<file path="src/rtl/memory_arbiter_pkg.sv">
// Shared types and helpers for the unified-RAM arbiter between fetch and load/store.
package memory_arbiter_pkg;

  typedef enum logic [1:0] {ARB_IDLE, ARB_IBUSY, ARB_DBUSY} arb_state_t;
  typedef enum logic {ARB_FETCH, ARB_DATA} arb_kind_t;

  typedef logic [31:0] u32_t;

  // Saturating increment used by the fetch starvation counter.
  function automatic u32_t sat_inc(u32_t v, u32_t lim);
    return (v < lim) ? v + 32'd1 : lim;
  endfunction

endpackage

</file>
<file path="src/rtl/memory_arbiter.sv">
// Arbitrates one RAM port between instruction fetch and data accesses. Data has
// priority, but a fetch waiting through STARVE_LIMIT data grants wins the next slot.
module memory_arbiter
  import memory_arbiter_pkg::*;
#(
  parameter int ADDR_W       = 32,
  parameter int DATA_W       = 32,
  parameter int STARVE_LIMIT = 4
) (
  input  logic              CLK,
  input  logic              nRST,
  input  logic              iREN,
  input  logic [ADDR_W-1:0] iaddr,
  output logic              ihit,
  output logic [DATA_W-1:0] iload,
  input  logic              dREN,
  input  logic              dWEN,
  input  logic [ADDR_W-1:0] daddr,
  input  logic [DATA_W-1:0] dstore,
  output logic              dhit,
  output logic [DATA_W-1:0] dload,
  output logic              ram_ren,
  output logic              ram_wen,
  output logic [ADDR_W-1:0] ram_addr,
  output logic [DATA_W-1:0] ram_wdata,
  input  logic [DATA_W-1:0] ram_rdata,
  input  logic              ram_ready
);

  localparam int SW = $clog2(STARVE_LIMIT + 1);
  localparam logic [SW-1:0] LIMIT = SW'(STARVE_LIMIT);

  arb_state_t        r_state;
  arb_kind_t         r_kind;
  logic [ADDR_W-1:0] r_addr;
  logic [DATA_W-1:0] r_wdata;
  logic              r_write;
  logic [SW-1:0]     r_starve;

  logic w_dreq, w_fetch_win, w_data_win, w_busy;

  always_ff @(posedge CLK or negedge nRST) begin
    if (!nRST) begin
      r_state  <= ARB_IDLE;
      r_kind   <= ARB_FETCH;
      r_addr   <= '0;
      r_wdata  <= '0;
      r_write  <= 1'b0;
      r_starve <= '0;
    end else begin
      case (r_state)
        ARB_IDLE: begin
          if (w_fetch_win) begin
            r_state  <= ARB_IBUSY;
            r_kind   <= ARB_FETCH;
            r_addr   <= iaddr;
            r_wdata  <= '0;
            r_write  <= 1'b0;
            r_starve <= '0;
          end else if (w_data_win) begin
            r_state  <= ARB_DBUSY;
            r_kind   <= ARB_DATA;
            r_addr   <= daddr;
            r_wdata  <= dstore;
            // A combined read+write request performs the write.
            r_write  <= dWEN;
            r_starve <= iREN ? SW'(sat_inc(u32_t'(r_starve), u32_t'(STARVE_LIMIT))) : '0;
          end else if (!iREN) begin
            r_starve <= '0;
          end
        end
        ARB_IBUSY, ARB_DBUSY: begin
          // The RAM cannot abort, so even a dropped requester waits for ram_ready.
          if (ram_ready) r_state <= ARB_IDLE;
        end
        default: r_state <= ARB_IDLE;
      endcase
    end
  end

  always_comb begin
    w_dreq      = dREN | dWEN;
    w_fetch_win = iREN & (~w_dreq | (r_starve >= LIMIT));
    w_data_win  = w_dreq & ~w_fetch_win;
    w_busy      = (r_state == ARB_IBUSY) || (r_state == ARB_DBUSY);

    // RAM side is driven only from latched grant state.
    ram_ren   = w_busy & ~r_write;
    ram_wen   = w_busy & r_write;
    ram_addr  = w_busy ? r_addr : '0;
    ram_wdata = (w_busy & r_write) ? r_wdata : '0;

    ihit  = w_busy & (r_kind == ARB_FETCH) & ram_ready & iREN;
    dhit  = w_busy & (r_kind == ARB_DATA) & ram_ready & w_dreq;
    iload = ihit ? ram_rdata : '0;
    dload = dhit ? ram_rdata : '0;
  end

endmodule
</file>
<file path="config.mk">
export PLATFORM = asap7
export DESIGN_NAME = memory_arbiter
export DESIGN_NICKNAME = d
export VERILOG_FILES = /design/src/rtl/memory_arbiter_pkg.sv /design/src/rtl/memory_arbiter.sv
export SDC_FILE = /design/constraint.sdc
export NUM_CORES = 1
export LEC_CHECK = 0
export BUFFER_PORTS_ARGS = -buffer_cell BUFx2_ASAP7_75t_R
export CAP_MARGIN = 20
export CELL_PAD_IN_SITES_DETAIL_PLACEMENT = 1
export CELL_PAD_IN_SITES_GLOBAL_PLACEMENT = 2
export CORE_MARGIN = 1.5
export CORE_UTILIZATION = 27
export CORNER = WC
export CTS_CLUSTER_SIZE = 12
export DETAILED_ROUTE_END_ITERATION = 10
export MAX_ROUTING_LAYER = M5
export PLACE_DENSITY = 0.93
export SLEW_MARGIN = 10
export SYNTH_ARGS = -nofsm -noshare
export SYNTH_HDL_FRONTEND = slang
export SYNTH_SLANG_ARGS = --single-unit
</file>
<file path="constraint.sdc">
# times in ps, capacitances in fF
create_clock -name CLK -period 500 [get_ports CLK]
set_input_delay 50 -clock CLK [delete_from_list [all_inputs] [get_ports CLK]]
set_output_delay 50 -clock CLK [all_outputs]
set_load 0.5 [all_outputs]
</file>
<file path="asap7_excerpts/config.mk">
# Some lines of asap7/config.mk
# The design's config.mk overrides what is set with ?=.
export DONT_USE_CELLS          = *x1p*_ASAP7* *xp*_ASAP7*
export DONT_USE_CELLS          += SDF* ICG*
export MIN_ROUTING_LAYER       ?= M2
export MIN_CLK_ROUTING_LAYER   ?= M4
export MAX_ROUTING_LAYER       ?= M7
</file>
<file path="asap7_excerpts/tech.lef">
# Some lines of asap7/lef/asap7_tech_1x_201209.lef
LAYER M1
  TYPE ROUTING ;
  DIRECTION VERTICAL ;
  PITCH 0.036 ;
  WIDTH 0.018 ;
END M1
LAYER M2
  TYPE ROUTING ;
  DIRECTION HORIZONTAL ;
  WIDTH 0.018 ;
  PITCH 0.045 0.036 ;
END M2
LAYER M3
  TYPE ROUTING ;
  DIRECTION VERTICAL ;
  PITCH 0.036 ;
  WIDTH 0.018 ;
END M3
LAYER M4
  TYPE ROUTING ;
  DIRECTION HORIZONTAL ;
  PITCH 0.048 ;
  WIDTH 0.024 ;
END M4
LAYER M5
  TYPE ROUTING ;
  DIRECTION VERTICAL ;
  PITCH 0.048 ;
  WIDTH 0.024 ;
END M5
LAYER M6
  TYPE ROUTING ;
  DIRECTION HORIZONTAL ;
  PITCH 0.064 ;
  WIDTH 0.032 ;
END M6
LAYER M7
  TYPE ROUTING ;
  DIRECTION VERTICAL ;
  PITCH 0.064 ;
  WIDTH 0.032 ;
  TYPE ROUTING ;
  DIRECTION VERTICAL ;
END M7
# Some lines of asap7/lef/asap7sc7p5t_28_R_1x_220121a.lef
SITE asap7sc7p5t
  CLASS CORE ;
  SIZE 0.054 BY 0.270 ;
END asap7sc7p5t
</file>
<file path="asap7_excerpts/setRC.tcl">
# Some lines of asap7/setRC.tcl
# Resistance in kohm and capacitance in fF, per um of wire. Final timing uses extracted values instead.
set_layer_rc -layer M2 -resistance 4.62311E-02 -capacitance 1.84542E-01
set_layer_rc -layer M3 -resistance 3.63251E-02 -capacitance 1.53955E-01
set_layer_rc -layer M4 -resistance 2.03083E-02 -capacitance 1.89434E-01
set_layer_rc -layer M5 -resistance 1.93005E-02 -capacitance 1.71593E-01
set_layer_rc -layer M6 -resistance 1.18619E-02 -capacitance 1.76146E-01
set_layer_rc -layer M7 -resistance 1.25311E-02 -capacitance 1.47030E-01
set_wire_rc -signal -resistance 3.23151E-02 -capacitance 1.73323E-01
set_wire_rc -clock -resistance 5.13971E-02 -capacitance 1.44549E-01
</file>
<file path="asap7_excerpts/cells.lib">
/* Excerpt of the cell library that the flow read, with its values unchanged. It holds, for a
   selection of cell families, the type with the most total area after synthesis (run 1). It also
   covers part of the worst setup path after synthesis (run 1). Delay tables are given for some arcs
   of that path, cut to the rows and columns near its slews and loads. Where several tables fit an
   arc's edges, the slowest sets its delay; tables that set no delay on this path are left out.
   Further tables are examples, with their first few index points only. Units and nominal
   conditions, the same in each file, are given once. Everything else is left out. */
/* asap7/lib/NLDM/asap7sc7p5t_AO_RVT_SS_nldm_211120.lib.gz */
library (asap7sc7p5t_AO_RVT_SS_nldm_211120) {
  delay_model : table_lookup;
  capacitive_load_unit (1,ff);
  leakage_power_unit : "1pW";
  time_unit : "1ps";
  voltage_unit : "1V";
  nom_temperature : 100;
  nom_voltage : 0.63;
  operating_conditions (PVT_0P63V_100C) {
    process : 1;
    temperature : 100;
    voltage : 0.63;
  }
  cell (AO222x2_ASAP7_75t_R) {
    area : 0.17496;
    leakage_power () {
      value : 2685.17;
    }
    pin (Y) {
      direction : output;
      function : "(A1 * A2) + (B1 * B2) + (C1 * C2)";
    }
    pin (A1) {
      direction : input;
      capacitance : 0.505873;
    }
    pin (A2) {
      direction : input;
      capacitance : 0.476042;
    }
    pin (B1) {
      direction : input;
      capacitance : 0.502801;
    }
    pin (B2) {
      direction : input;
      capacitance : 0.460242;
    }
    pin (C1) {
      direction : input;
      capacitance : 0.547447;
    }
    pin (C2) {
      direction : input;
      capacitance : 0.504078;
    }
  }
}
/* asap7/lib/NLDM/asap7sc7p5t_INVBUF_RVT_SS_nldm_220122.lib.gz */
library (asap7sc7p5t_INVBUF_RVT_SS_nldm_211120) {
  lu_table_template (delay_template_7x7_x1) {
    variable_1 : input_net_transition;
    variable_2 : total_output_net_capacitance;
  }
  cell (BUFx2_ASAP7_75t_R) {
    area : 0.0729;
    leakage_power () {
      value : 1885.9;
    }
    pin (Y) {
      direction : output;
      function : "A";
    }
    pin (A) {
      direction : input;
      capacitance : 0.5065;
    }
  }
  cell (BUFx3_ASAP7_75t_R) {
    area : 0.08748;
    pin (Y) {
      direction : output;
      function : "A";
      timing () {
        related_pin : "A";
        timing_sense : positive_unate;
        timing_type : combinational;
        cell_rise (delay_template_7x7_x1) {
          index_1 ("20, 40, 80");
          index_2 ("2.88, 5.76, 11.52");
          values ( \
            "30.8771, 37.5719, 50.2205", \
            "37.6256, 44.2903, 56.9299", \
            "47.4832, 54.324, 67.0602" \
          );
        }
      }
    }
    pin (A) {
      direction : input;
      capacitance : 0.587707;
    }
  }
}
/* asap7/lib/NLDM/asap7sc7p5t_SEQ_RVT_SS_nldm_220123.lib */
library (asap7sc7p5t_SEQ_RVT_SS_nldm_220123) {
  lu_table_template (delay_template_7x7) {
    variable_1 : input_net_transition;
    variable_2 : total_output_net_capacitance;
  }
  power_lut_template (passive_power_template_7x1) {
    variable_1 : input_transition_time;
  }
  cell (DFFASRHQNx1_ASAP7_75t_R) {
    area : 0.37908;
    leakage_power () {
      value : 4004.39;
    }
    pin (QN) {
      direction : output;
      function : "IQN";
      timing () {
        related_pin : "CLK";
        timing_sense : non_unate;
        timing_type : rising_edge;
        cell_fall (delay_template_7x7) {
          index_1 ("5, 10, 20");
          index_2 ("2.88, 5.76, 11.52");
          values ( \
            "103.894, 124.444, 157.11", \
            "105.75, 126.286, 158.988", \
            "109.433, 129.978, 162.66" \
          );
        }
      }
    }
    pin (CLK) {
      direction : input;
      capacitance : 0.433982;
      internal_power () {
        when : "(!D * !RESETN * !SETN * !QN)";
        rise_power (passive_power_template_7x1) {
          index_1 ("5, 10");
          values ( \
            "0.212268, 0.210696" \
          );
        }
      }
    }
    pin (D) {
      direction : input;
      capacitance : 0.527811;
    }
    pin (RESETN) {
      direction : input;
      capacitance : 0.704025;
    }
    pin (SETN) {
      direction : input;
      capacitance : 1.02641;
    }
    ff (IQN,IQNN) {
      clear : "!SETN";
      clocked_on : "CLK";
      next_state : "!D";
      preset : "!RESETN";
    }
  }
}
/* asap7/lib/NLDM/asap7sc7p5t_SIMPLE_RVT_SS_nldm_211120.lib.gz */
library (asap7sc7p5t_SIMPLE_RVT_SS_nldm_211120) {
  lu_table_template (delay_template_7x7_x1) {
    variable_1 : input_net_transition;
    variable_2 : total_output_net_capacitance;
  }
  power_lut_template (power_template_7x7_x1) {
    variable_1 : input_transition_time;
    variable_2 : total_output_net_capacitance;
  }
  cell (AND2x2_ASAP7_75t_R) {
    area : 0.08748;
    leakage_power () {
      value : 2258.46;
    }
    pin (Y) {
      direction : output;
      function : "(A * B)";
      timing () {
        related_pin : "B";
        timing_sense : positive_unate;
        timing_type : combinational;
        cell_rise (delay_template_7x7_x1) {
          index_1 ("20, 40");
          index_2 ("1.44, 2.88");
          values ( \
            "32.8624, 38.5289", \
            "39.1545, 44.7979" \
          );
        }
      }
      internal_power () {
        related_pin : "B";
        rise_power (power_template_7x7_x1) {
          index_1 ("5, 10");
          index_2 ("1.44, 2.88, 5.76");
          values ( \
            "0.138848, 0.144898, 0.150271", \
            "0.13715, 0.142799, 0.148319" \
          );
        }
      }
    }
    pin (A) {
      direction : input;
      capacitance : 0.447496;
    }
    pin (B) {
      direction : input;
      capacitance : 0.490388;
    }
  }
  cell (AND4x2_ASAP7_75t_R) {
    area : 0.11664;
    pin (Y) {
      direction : output;
      function : "(A * B * C * D)";
      timing () {
        related_pin : "D";
        timing_sense : positive_unate;
        timing_type : combinational;
        cell_rise (delay_template_7x7_x1) {
          index_1 ("20, 40, 80");
          index_2 ("2.88, 5.76");
          values ( \
            "62.7108, 74.7944", \
            "66.1273, 78.1732", \
            "72.1433, 84.1994" \
          );
        }
      }
    }
    pin (A) {
      direction : input;
      capacitance : 0.551918;
    }
    pin (B) {
      direction : input;
      capacitance : 0.510145;
    }
    pin (C) {
      direction : input;
      capacitance : 0.506516;
    }
    pin (D) {
      direction : input;
      capacitance : 0.524189;
    }
  }
  cell (XOR2x2_ASAP7_75t_R) {
    area : 0.16038;
    pin (Y) {
      direction : output;
      function : "(A * !B) + (!A * B)";
      timing () {
        related_pin : "B";
        timing_sense : negative_unate;
        timing_type : combinational;
        when : "A";
        cell_rise (delay_template_7x7_x1) {
          index_1 ("20, 40, 80");
          index_2 ("1.44, 2.88, 5.76");
          values ( \
            "53.2917, 59.2748, 69.5745", \
            "59.9333, 65.8999, 76.2168", \
            "69.838, 75.7896, 86.1243" \
          );
        }
      }
    }
    pin (A) {
      direction : input;
      capacitance : 0.847255;
    }
    pin (B) {
      direction : input;
      capacitance : 0.901156;
    }
  }
}
</file>
# Use of the excerpt's cells after synthesis (run 1)
[synth_cells_by_type] cell_type="DFFASRHQNx1" count=71 total_area_um2=26.915
[synth_cells_by_type] cell_type="AND2x2" count=97 total_area_um2=8.486
[synth_cells_by_type] cell_type="AO222x2" count=32 total_area_um2=5.599
[synth_cells_by_type] cell_type="BUFx2" count=52 total_area_um2=3.791
[synth_cells_by_type] cell_type="BUFx3" count=9 total_area_um2=0.787
[synth_cells_by_type] cell_type="AND4x2" count=2 total_area_um2=0.233
[synth_cells_by_type] cell_type="XOR2x2" count=1 total_area_um2=0.160
[synth_cells_by_type] cell_type="other types (16)" count=169 total_area_um2=13.253
[synth_cells_by_type] cell_type="total" count=433 total_area_um2=59.224

# Slew, load and delay along the worst setup path after synthesis (run 1)
# No wires, ideal clock.
[synth_path_start] path_type="reg2out" launch_clock_arrival_ps=0.0
[synth_arcs] cell_type="DFFASRHQNx1" pins="CLK -> QN" edges="rise -> fall" input_slew_ps=0.0 fanout=6 load_cap_fF=4.18 cell_delay_ps=111.3
[synth_arcs] cell_type="XOR2x2" pins="B -> Y" edges="fall -> rise" input_slew_ps=72.3 fanout=5 load_cap_fF=2.55 cell_delay_ps=72.5
[synth_arcs] cell_type="AND4x2" pins="D -> Y" edges="rise -> rise" input_slew_ps=28.7 fanout=6 load_cap_fF=3.76 cell_delay_ps=67.9
[synth_arcs] cell_type="BUFx3" pins="A -> Y" edges="rise -> rise" input_slew_ps=42.9 fanout=10 load_cap_fF=4.90 cell_delay_ps=43.0
[synth_arcs] cell_type="AND2x2" pins="B -> Y" edges="rise -> rise" input_slew_ps=30.0 fanout=1 load_cap_fF=0.50 cell_delay_ps=32.3
[synth_path_end] arrival_time_ps=327.1 required_time_ps=450.0 slack_ps=122.9

==> results.sh, run 1 <==
export IMPL_r2r_end="r_addr[1]$_DFFE_PN0P_"
export IMPL_r2r_cells=5
export IMPL_worst_pin_slew_ps=200
export IMPL_r2r_slack_ps=61
export IMPL_pre_cts_slack_ps=45.6
export IMPL_die_area_sq_um=317
export IMPL_drive_above_1_share_pct=64.4
export IMPL_clock_path_buffers=2
export IMPL_synthToLayoutAreaGrowth_pct=51.0
export IMPL_worst_setup_path_start_kind="flop"
export IMPL_grt_util_all_layers_pct=10.4
export IMPL_dp_cells=815
export IMPL_avgSynthCellArea_sq_um=0.137
export IMPL_core_area_sq_um=216
export IMPL_cp_arrival_ps=440
export IMPL_yosysWarnings=1
export IMPL_htreeDepth=3
export IMPL_num_vias=5907
export IMPL_synth_cell_types=23
export IMPL_period_share_pct=98.1
export IMPL_synth_most_common_cell="AND2x2"
export IMPL_grt_max_degree=67
export IMPL_fin_ws_ps=9.66
export IMPL_end_kind="output pin"
export IMPL_whs_ps=13.5
export IMPL_place_gp_congestion=0.616
export IMPL_dieWidth_microns=17.8
export IMPL_fmax_mhz=2040
export IMPL_reg2reg_from="r_state[1]$_DFFE_PN0P_"
export IMPL_syn_cell_area_sq_um=59.2
export IMPL_cts_tree="done"
export IMPL_overflow=0
export IMPL_cp_max_fo=66
export IMPL_yosysTopAreaCell="DFFASRHQNx1"
export IMPL_min_period_ps=490
export IMPL_grt_pass1_vias=5739
export IMPL_drc=0
export IMPL_numCtsBuffers=9
export IMPL_clkTransAtPathRegs_ps=35
export IMPL_holdPathStages=3
export IMPL_maxCapViolations=0
export IMPL_start_util_pct=27.5
export IMPL_p_leak_nw=1060
export IMPL_avgRoutedWirePerCell_microns=2.32
export IMPL_final_cells=937
export IMPL_worstPathRequired_ps=450
export IMPL_skew_ps=5.16
export IMPL_rsz0062_at_grt="true"
export IMPL_synth_commonest_cells="97 x AND2x2, 73 x INVx1, 71 x DFFASRHQNx1"
export IMPL_final_util_pct=41.5
export IMPL_outcome="finished, final reports clean"
export IMPL_power_density_nw_per_um2=8530
export IMPL_slew_headroom_pct=37.3
export IMPL_rows=54
export IMPL_min_delay_start="dstore[20]"
export IMPL_setup_violations=0
export IMPL_clock_sinks=71
export IMPL_synth_ff_type="DFFASRHQNx1"
export IMPL_peakVddDrop_uv=1990
export IMPL_crit_type="reg2out"
export IMPL_via_per_inst=6.30
export IMPL_min_to="r_wdata[20]$_DFFE_PN0P_"
export IMPL_grt_pass1_wl_microns=3240
export IMPL_synth_area_leaders="DFFASRHQNx1 45%, AND2x2 14%, AO222x2 9.5%"
export IMPL_drt_iter0_markers=94
export IMPL_postRouteAntennaNets=0
export IMPL_num_io_pins=266
export IMPL_hold_viol_final=0
export IMPL_ys_async_sr_fraction_pct=100
export IMPL_nets=958
export IMPL_synth_top_cell_area_share_pct=45.4
export IMPL_dr_pass1_iters=4
export IMPL_synth_seq_cells=71
export IMPL_antennaDiodeCount=0
export IMPL_hpwl_microns=1520
export IMPL_cts_root_buf="BUFx4"
export IMPL_slowest_delay_ps=101
export IMPL_portBuffers=265
export IMPL_syn_instance_count=433
export IMPL_drt_total_wl_microns=2170
export IMPL_crit_slowest_cell="DFFASRHQNx1"
export IMPL_synth_yosys_seq_area_share_pct=45.4
export IMPL_fp_dieH_microns=17.8
export IMPL_crit_chain="XOR2x2 -> BUFx8 -> AND3x1 -> BUFx2"
export IMPL_drv_slew=0
export IMPL_hold_path_class="in2reg"
export IMPL_insertion_delay_ps=91
[placed cells by master (no fill, tap or decap), drive strengths merged, types with 3 or more instances in the layout]
cell	synthesis	layout
AO32	34	34
OR2	3	3
AND3	35	35
AO21	4	4
DFFASRHQN	71	71
BUF	69	391
AND2	98	98
TIEHI	1	71
AO222	32	32
AND4	3	5
INV	73	75
[cell type report]
class | count | area, sq um
clock inverter | 2 | 0.175
clock buffer | 14 | 1.41
timing repair buffer | 377 | 27.9
fill | 1478 | 126
tap | 108 | 3.15
multi-input combinational | 221 | 23.6
tie | 71 | 3.11
inverter | 73 | 3.19
sequential | 71 | 26.9
[per-layer routing]
metal	share of wire, %	routed length [microns]	global-route usage (%)	vias to the layer above
M1	-	-	-	2162
M6	0	0	-	0
M3	44	958	14.7	488
M2	36	793	17.3	3089
M4	12	260	4.07	168
M5	7.4	161	3.67	0
M7	0	0	-	-
[cell families (layout without fill, tap and decap cells)]
family / Yosys count / after routing / synth area share (%)
xor gates and xnor gates: 1 / 1 / 0.271
other: 1 / 71 / 0.0739
AOI/OAI and AO/OA: 76 / 76 / 17.9
and+or+nand+nor: 142 / 144 / 21.2
buffers and inverters: 142 / 466 / 15.0
DFF: 71 / 71 / 45.4
[worst max path at each step]
stage	start	endpoint	slack [ps]
floorplan	r_state[1]$_DFFE_PN0P_	iload[10]	123
global placement	r_state[1]$_DFFE_PN0P_	iload[8]	50
detailed placement	r_state[1]$_DFFE_PN0P_	iload[20]	46
CTS	r_state[1]$_DFFE_PN0P_	dload[27]	7
global route	r_state[0]$_DFFE_PN0P_	ram_wdata[29]	-6
finish	r_state[1]$_DFFE_PN0P_	ram_wdata[29]	10
[power breakdown]
group	leakage (nW)	internal, mW	total [mW]	switching (mW)
clock network	25.7	0.0395	0.0859	0.0463
logic	870	0.239	0.437	0.197
registers	163	0.220	0.240	0.0201
[through the flow]
stage	total power [mW]	setup TNS [ps]	area [sq um]
floorplan	0.560	0	62.3
global placement	0.628	0	79.8
detailed placement	0.632	0	79.8
CTS	0.766	0	89.2
global route	0.798	-16.9	89.4
finish	0.763	0	89.4
[flip-flops by register name (all words and copies together) (netlist names)]
register / flops
r_starve: 3
r_kind: 1
r_addr: 32
r_state: 2
r_wdata: 32
r_write: 1
[worst max-delay path, delay by kind of cell (launching register included)]
family	cells	cell delay, ps
simple gates	1	54
flops	1	101
buf+inv	2	103
xor+xnor	1	71
[what timing repair did]
action | in CTS | in global routing
pin swaps | 2 | 35
endpoints found under the hold margin | 101 | 0
setup buffers | 2 | 1
cloned | 2 | 0
resized for setup | 3 | 7
hold buffers | 101 | 0
endpoints found under the setup margin | 132 | 110
Power figures use the tool's default switching activity.
==> inputs of run 2 (changes only) <==
- SETUP_SLACK_MARGIN: default -> 30.0
==> results.sh, run 2 (synthesis gave the netlist of run 1 again) <==
export IMPL_num_vias=6077
export IMPL_hold_viol_final=0
export IMPL_maxCapViolations=0
export IMPL_grt_pass1_vias=5835
export IMPL_fmax_mhz=2070
export IMPL_layout_commonest_cell="BUFx2"
export IMPL_power_density_nw_per_um2=8530
export IMPL_numCtsBuffers=9
export IMPL_end_kind="output pin"
export IMPL_worst_setup_path_start_kind="flop"
export IMPL_fp_dieH_microns=17.8
export IMPL_die_area_sq_um=317
export IMPL_grt_util_all_layers_pct=10.6
export IMPL_dr_pass1_iters=3
export IMPL_drc=0
export IMPL_clock_path_buffers=2
export IMPL_min_delay_start="dstore[11]"
export IMPL_grt_util_m2_pct=17.8
export IMPL_htreeDepth=3
export IMPL_finish_instance_area_sq_um=96.1
export IMPL_cp_max_fo=8
export IMPL_crit_type="reg2out"
export IMPL_rows=54
export IMPL_r2r_cells=6
export IMPL_portBuffers=265
export IMPL_core_area_sq_um=216
export IMPL_min_to="r_wdata[11]$_DFFE_PN0P_"
export IMPL_swShare_pct=34.2
export IMPL_p_leak_nw=1340
export IMPL_clock_sinks=71
export IMPL_drive_above_1_share_pct=65.0
export IMPL_share_comb_of_total_power_pct=60.1
export IMPL_sequentialPowerShare_pct=29.4
export IMPL_dieWidth_microns=17.8
export IMPL_period_share_pct=96.6
export IMPL_min_period_ps=483
export IMPL_synthToLayoutAreaGrowth_pct=62.3
export IMPL_num_io_pins=266
export IMPL_peakVddDrop_uv=2250
export IMPL_drt_total_wl_microns=2300
export IMPL_postRouteAntennaNets=0
export IMPL_hpwl_microns=1520
export IMPL_via_per_inst=6.40
export IMPL_use_m4_pct=3.70
export IMPL_p_switching_mw=0.280
export IMPL_slew_headroom_pct=35.7
export IMPL_grt_max_degree=67
export IMPL_overflow=0
export IMPL_placed_area_sq_um=79.8
export IMPL_clkTransAtPathRegs_ps=35
export IMPL_holdPathStages=3
export IMPL_nets=971
export IMPL_drt_iter0_markers=83
export IMPL_p_int_mw=0.538
export IMPL_cp_arrival_ps=433
export IMPL_m3_usage_pct=15.1
export IMPL_drv_slew=0
export IMPL_reg2reg_from="r_state[0]$_DFFE_PN0P_"
export IMPL_outcome="finished, final reports clean"
export IMPL_dp_cells=815
export IMPL_r2r_end="r_addr[1]$_DFFE_PN0P_"
export IMPL_grt_busiest_layer="M2"
export IMPL_setup_violations=0
export IMPL_antennaDiodeCount=0
export IMPL_final_cells=950
export IMPL_cts_tree="done"
export IMPL_avgRoutedWirePerCell_microns=2.42
export IMPL_start_util_pct=27.5
export IMPL_place_gp_congestion=0.616
export IMPL_worst_pin_slew_ps=206
export IMPL_insertion_delay_ps=91
export IMPL_layout_common_cells="311 x BUFx2, 73 x INVx1, 71 x DFFASRHQNx1, 71 x TIEHIx1, 64 x AND2x2"
export IMPL_worstPathRequired_ps=450
export IMPL_hold_path_class="in2reg"
export IMPL_grt_pass1_wl_microns=3300
export IMPL_cts_root_buf="BUFx4"
export IMPL_rsz0062_at_grt="true"
export IMPL_skew_ps=5.35
export IMPL_clkPwrFrac_pct=10.5
export IMPL_r2r_slack_ps=32
export IMPL_largestRegisters="r_addr: 32 flops, r_wdata: 32 flops, r_starve: 3 flops"
==> run 2: cell types whose count changed in the layout (fill, tap and decap cells not counted) <==
cell / previous run / this run
AND4x2: 4 / 6
BUFx16f: 0 / 1
BUFx6f: 2 / 41
BUFx12f: 0 / 2
BUFx8: 1 / 0
AND2x2: 97 / 64
AND2x4: 1 / 34
BUFx3: 10 / 37
BUFx2: 368 / 311
==> run 2: worst max path at each step <==
stage | endpoint | cells past startpoint | slack, ps | startpoint
CTS | iload[20] | 4 | 12 | r_state[1]$_DFFE_PN0P_
detailed placement | iload[20] | 4 | 46 | r_state[1]$_DFFE_PN0P_
finish | iload[30] | 5 | 17 | r_state[0]$_DFFE_PN0P_
global placement | iload[8] | 4 | 50 | r_state[1]$_DFFE_PN0P_
global route | iload[13] | 5 | -6 | r_state[0]$_DFFE_PN0P_
floorplan | iload[10] | 4 | 123 | r_state[1]$_DFFE_PN0P_
==> run 2: layout make-up <==
class | instances | area [sq um]
inverters | 73 | 3.19
multi-input cells | 223 | 25.7
well taps | 108 | 3.15
flip-flops and latches | 71 | 26.9
tie cells | 71 | 3.11
fillers | 1455 | 120
clock buffers | 14 | 1.41
repair buffers | 388 | 32.4
clock inverters | 2 | 0.175
==> run 2: power groups by stage <==
stage | combinational [mW] | sequential [mW] | clock [mW]
finish | 0.493 | 0.241 | 0.0860
global route | 0.517 | 0.244 | 0.0923
CTS | 0.452 | 0.241 | 0.0881
detailed placement | 0.387 | 0.246 | 0
global placement | 0.384 | 0.244 | 0
floorplan | 0.318 | 0.243 | 0
==> run 2: timing repair <==
item                                    CTS  global route
endpoints found under the setup margin  132           132
hold endpoints to repair                101             0
hold buffers                            101             0
setup buffers                             4             4
pin swaps                                20            46
gates resized for setup                  62            93
gates cloned                              5             5
==> run 2: per-stage QoR <==
step / setup slack (ps) / utilization, % / total power [mW] / hold WS, ps / setup TNS (ps)
6_report: 17.2 / 44.6 / 0.820 / 13.4 / 0
3_5_place_dp: 45.6 / 37.0 / 0.632 / 86.4 / 0
4_1_cts: 11.9 / 42.7 / 0.781 / 8.21 / 0
3_3_place_gp: 49.9 / 37.0 / 0.628 / 84.7 / 0
5_1_grt: -5.51 / 44.6 / 0.853 / 3.00 / -88.5
2_1_floorplan: 123 / - / 0.560 / 21.8 / 0
==> run 2: critical path, stage by stage, from the launching register on <==
cell	delay, ps
DFFASRHQNx1	102
XOR2x2	70
BUFx6f	31
AND4x2	75
AND2x2	39
BUFx3	23
==> run 2: per-layer routing <==
metal	vias up	wire, microns
M1	2194	-
M2	3257	870
M3	450	1030
M4	176	237
M5	0	161
M6	0	0
M7	-	0
==> inputs of run 3 (changes only) <==
- GPL_TIMING_DRIVEN: default -> 0
==> results.sh, run 3 (synthesis gave the netlist of run 1 again) <==
export IMPL_outcome="finished, final reports clean"
export IMPL_portBuffers=265
export IMPL_rsz0062_at_grt="true"
export IMPL_via_per_inst=6.23
export IMPL_grt_max_degree=35
export IMPL_reg2reg_from="r_state[0]$_DFFE_PN0P_"
export IMPL_wl_m2_microns=836
export IMPL_numCtsBuffers=9
export IMPL_sequentialPowerShare_pct=23.1
export IMPL_grt_pass1_vias=5953
export IMPL_power_density_nw_per_um2=10200
export IMPL_maxCapViolations=0
export IMPL_nets=998
export IMPL_cp_max_fo=10
export IMPL_period_share_pct=97.7
export IMPL_place_gp_congestion=0.615
export IMPL_finish_instance_area_sq_um=102
export IMPL_slew_headroom_pct=61.4
export IMPL_drt_total_wl_microns=2390
export IMPL_overflow=0
export IMPL_cts_tree="done"
export IMPL_wl_m4_microns=271
export IMPL_layout_common_cells="312 x BUFx2, 72 x INVx1, 71 x DFFASRHQNx1, 71 x TIEHIx1, 63 x AND2x2"
export IMPL_crit_chain="XOR2x2 -> AND4x2 -> BUFx6f -> AND2x2 -> BUFx2"
export IMPL_start_util_pct=27.5
export IMPL_r2r_end="r_addr[22]$_DFFE_PN0P_"
export IMPL_cts_root_buf="BUFx4"
export IMPL_clock_path_buffers=2
export IMPL_final_cells=977
export IMPL_r2r_slack_ps=73
export IMPL_crit_type="reg2out"
export IMPL_grt_util_all_layers_pct=10.7
export IMPL_min_period_ps=488
export IMPL_drc=0
export IMPL_fmax_mhz=2050
export IMPL_die_area_sq_um=317
export IMPL_drv_slew=0
export IMPL_slowest_delay_ps=105
export IMPL_grt_pass1_wl_microns=3300
export IMPL_hpwl_microns=1720
export IMPL_whs_ps=5.69
export IMPL_insertion_delay_ps=93
export IMPL_htreeDepth=3
export IMPL_peakVddDrop_uv=3090
export IMPL_clkTransAtPathRegs_ps=37
export IMPL_p_leak_nw=1420
export IMPL_num_io_pins=266
export IMPL_cp_arrival_ps=438
export IMPL_placed_area_sq_um=85.4
export IMPL_setup_violations=0
export IMPL_dp_cells=878
export IMPL_postRouteAntennaNets=0
export IMPL_finalSetupTns_ps=0
export IMPL_clock_sinks=71
export IMPL_rows=54
export IMPL_wl_m3_microns=1080
export IMPL_r2r_cells=6
export IMPL_worst_setup_path_start_kind="flop"
export IMPL_fillers=1522
export IMPL_p_int_mw=0.703
export IMPL_antennaDiodeCount=0
export IMPL_hold_viol_final=0
export IMPL_crit_slowest_cell="DFFASRHQNx1"
export IMPL_num_vias=6091
export IMPL_layout_commonest_cell="BUFx2"
export IMPL_fp_dieH_microns=17.8
export IMPL_end_kind="output pin"
export IMPL_hold_path_class="in2async"
export IMPL_worstPathRequired_ps=450
export IMPL_skew_ps=5.90
export IMPL_dr_pass1_iters=4
export IMPL_p_switching_mw=0.336
export IMPL_largestRegisters="r_addr: 32 flops, r_wdata: 32 flops, r_starve: 3 flops"
export IMPL_swShare_pct=32.3
export IMPL_drt_iter0_markers=150
export IMPL_share_comb_of_total_power_pct=67.9
export IMPL_core_area_sq_um=216
export IMPL_worst_pin_slew_ps=123
export IMPL_drive_above_1_share_pct=66.3
export IMPL_avgRoutedWirePerCell_microns=2.45
export IMPL_pre_cts_slack_ps=60.7
export IMPL_fin_ws_ps=11.6
export IMPL_synthToLayoutAreaGrowth_pct=71.7
export IMPL_dieWidth_microns=17.8
export IMPL_clkPwrFrac_pct=9.0
[run 3: changes by cell type in the layout (fill, tap and decap cells not counted), sizes merged]
cell | before | now
BUF | 402 | 430
AND4 | 7 | 3
INV | 75 | 78
[run 3: repair_timing]
action,in CTS,in global routing
setup endpoints to repair,132,126
gates cloned,0,7
pin swaps,3,4
hold endpoints to repair,49,0
setup buffers,4,4
resized for setup,16,186
hold buffers,68,0
[run 3: stage by stage]
stage / total power, mW / util (%)
after floorplan: 0.560 / -
after global placement: 0.693 / 39.3
after detailed placement: 0.699 / 39.6
after CTS: 0.842 / 43.0
after global routing: 1.08 / 47.1
final: 1.04 / 47.1
[run 3: worst max path at each step]
stage	startpoint	to	cells past startpoint
global route	r_state[0]$_DFFE_PN0P_	iload[20]	5
detailed placement	r_state[1]$_DFFE_PN0P_	ram_addr[21]	5
CTS	r_state[0]$_DFFE_PN0P_	iload[20]	5
finish	r_state[0]$_DFFE_PN0P_	iload[24]	5
global placement	r_state[1]$_DFFE_PN0P_	ram_addr[21]	5
floorplan	r_state[1]$_DFFE_PN0P_	iload[10]	4
[run 3: per-layer routing]
metal / share of wire [%] / global-route usage (%)
M7: 0 / -
M6: 0 / -
M5: 8.6 / 4.47
M4: 11 / 4.77
M3: 45 / 14.7
M2: 35 / 16.8
[run 3: power groups by stage]
| stage | Clock [mW] | Sequential (mW) | Combinational, mW |
|---|---|---|---|
| after CTS | 0.0952 | 0.240 | 0.506 |
| after floorplan | 0 | 0.243 | 0.318 |
| after global placement | 0 | 0.245 | 0.449 |
| after global routing | 0.0991 | 0.244 | 0.737 |
| after detailed placement | 0 | 0.245 | 0.454 |
| final | 0.0933 | 0.241 | 0.706 |
[run 3: critical path, delay by kind of cell (launching register included)]
family                    cells  cell delay (ps)
xor gates and xnor gates      1               66
DFF                           1              105
and+or+nand+nor               2              106
buffers and inverters         2               68
[run 3: layout make-up]
cell class	instances	area [sq um]	area share (%)
plain buffers	69	7.26	7.14
clock buffers	11	1.27	1.25
clock inverters	5	0.496	0.487
inverters	73	3.21	3.15
multi-input cells	219	25.4	25.0
flip-flops and latches	71	26.9	26.5
well taps	108	3.15	3.10
tie cells	71	3.11	3.05
repair buffers	350	30.9	30.4
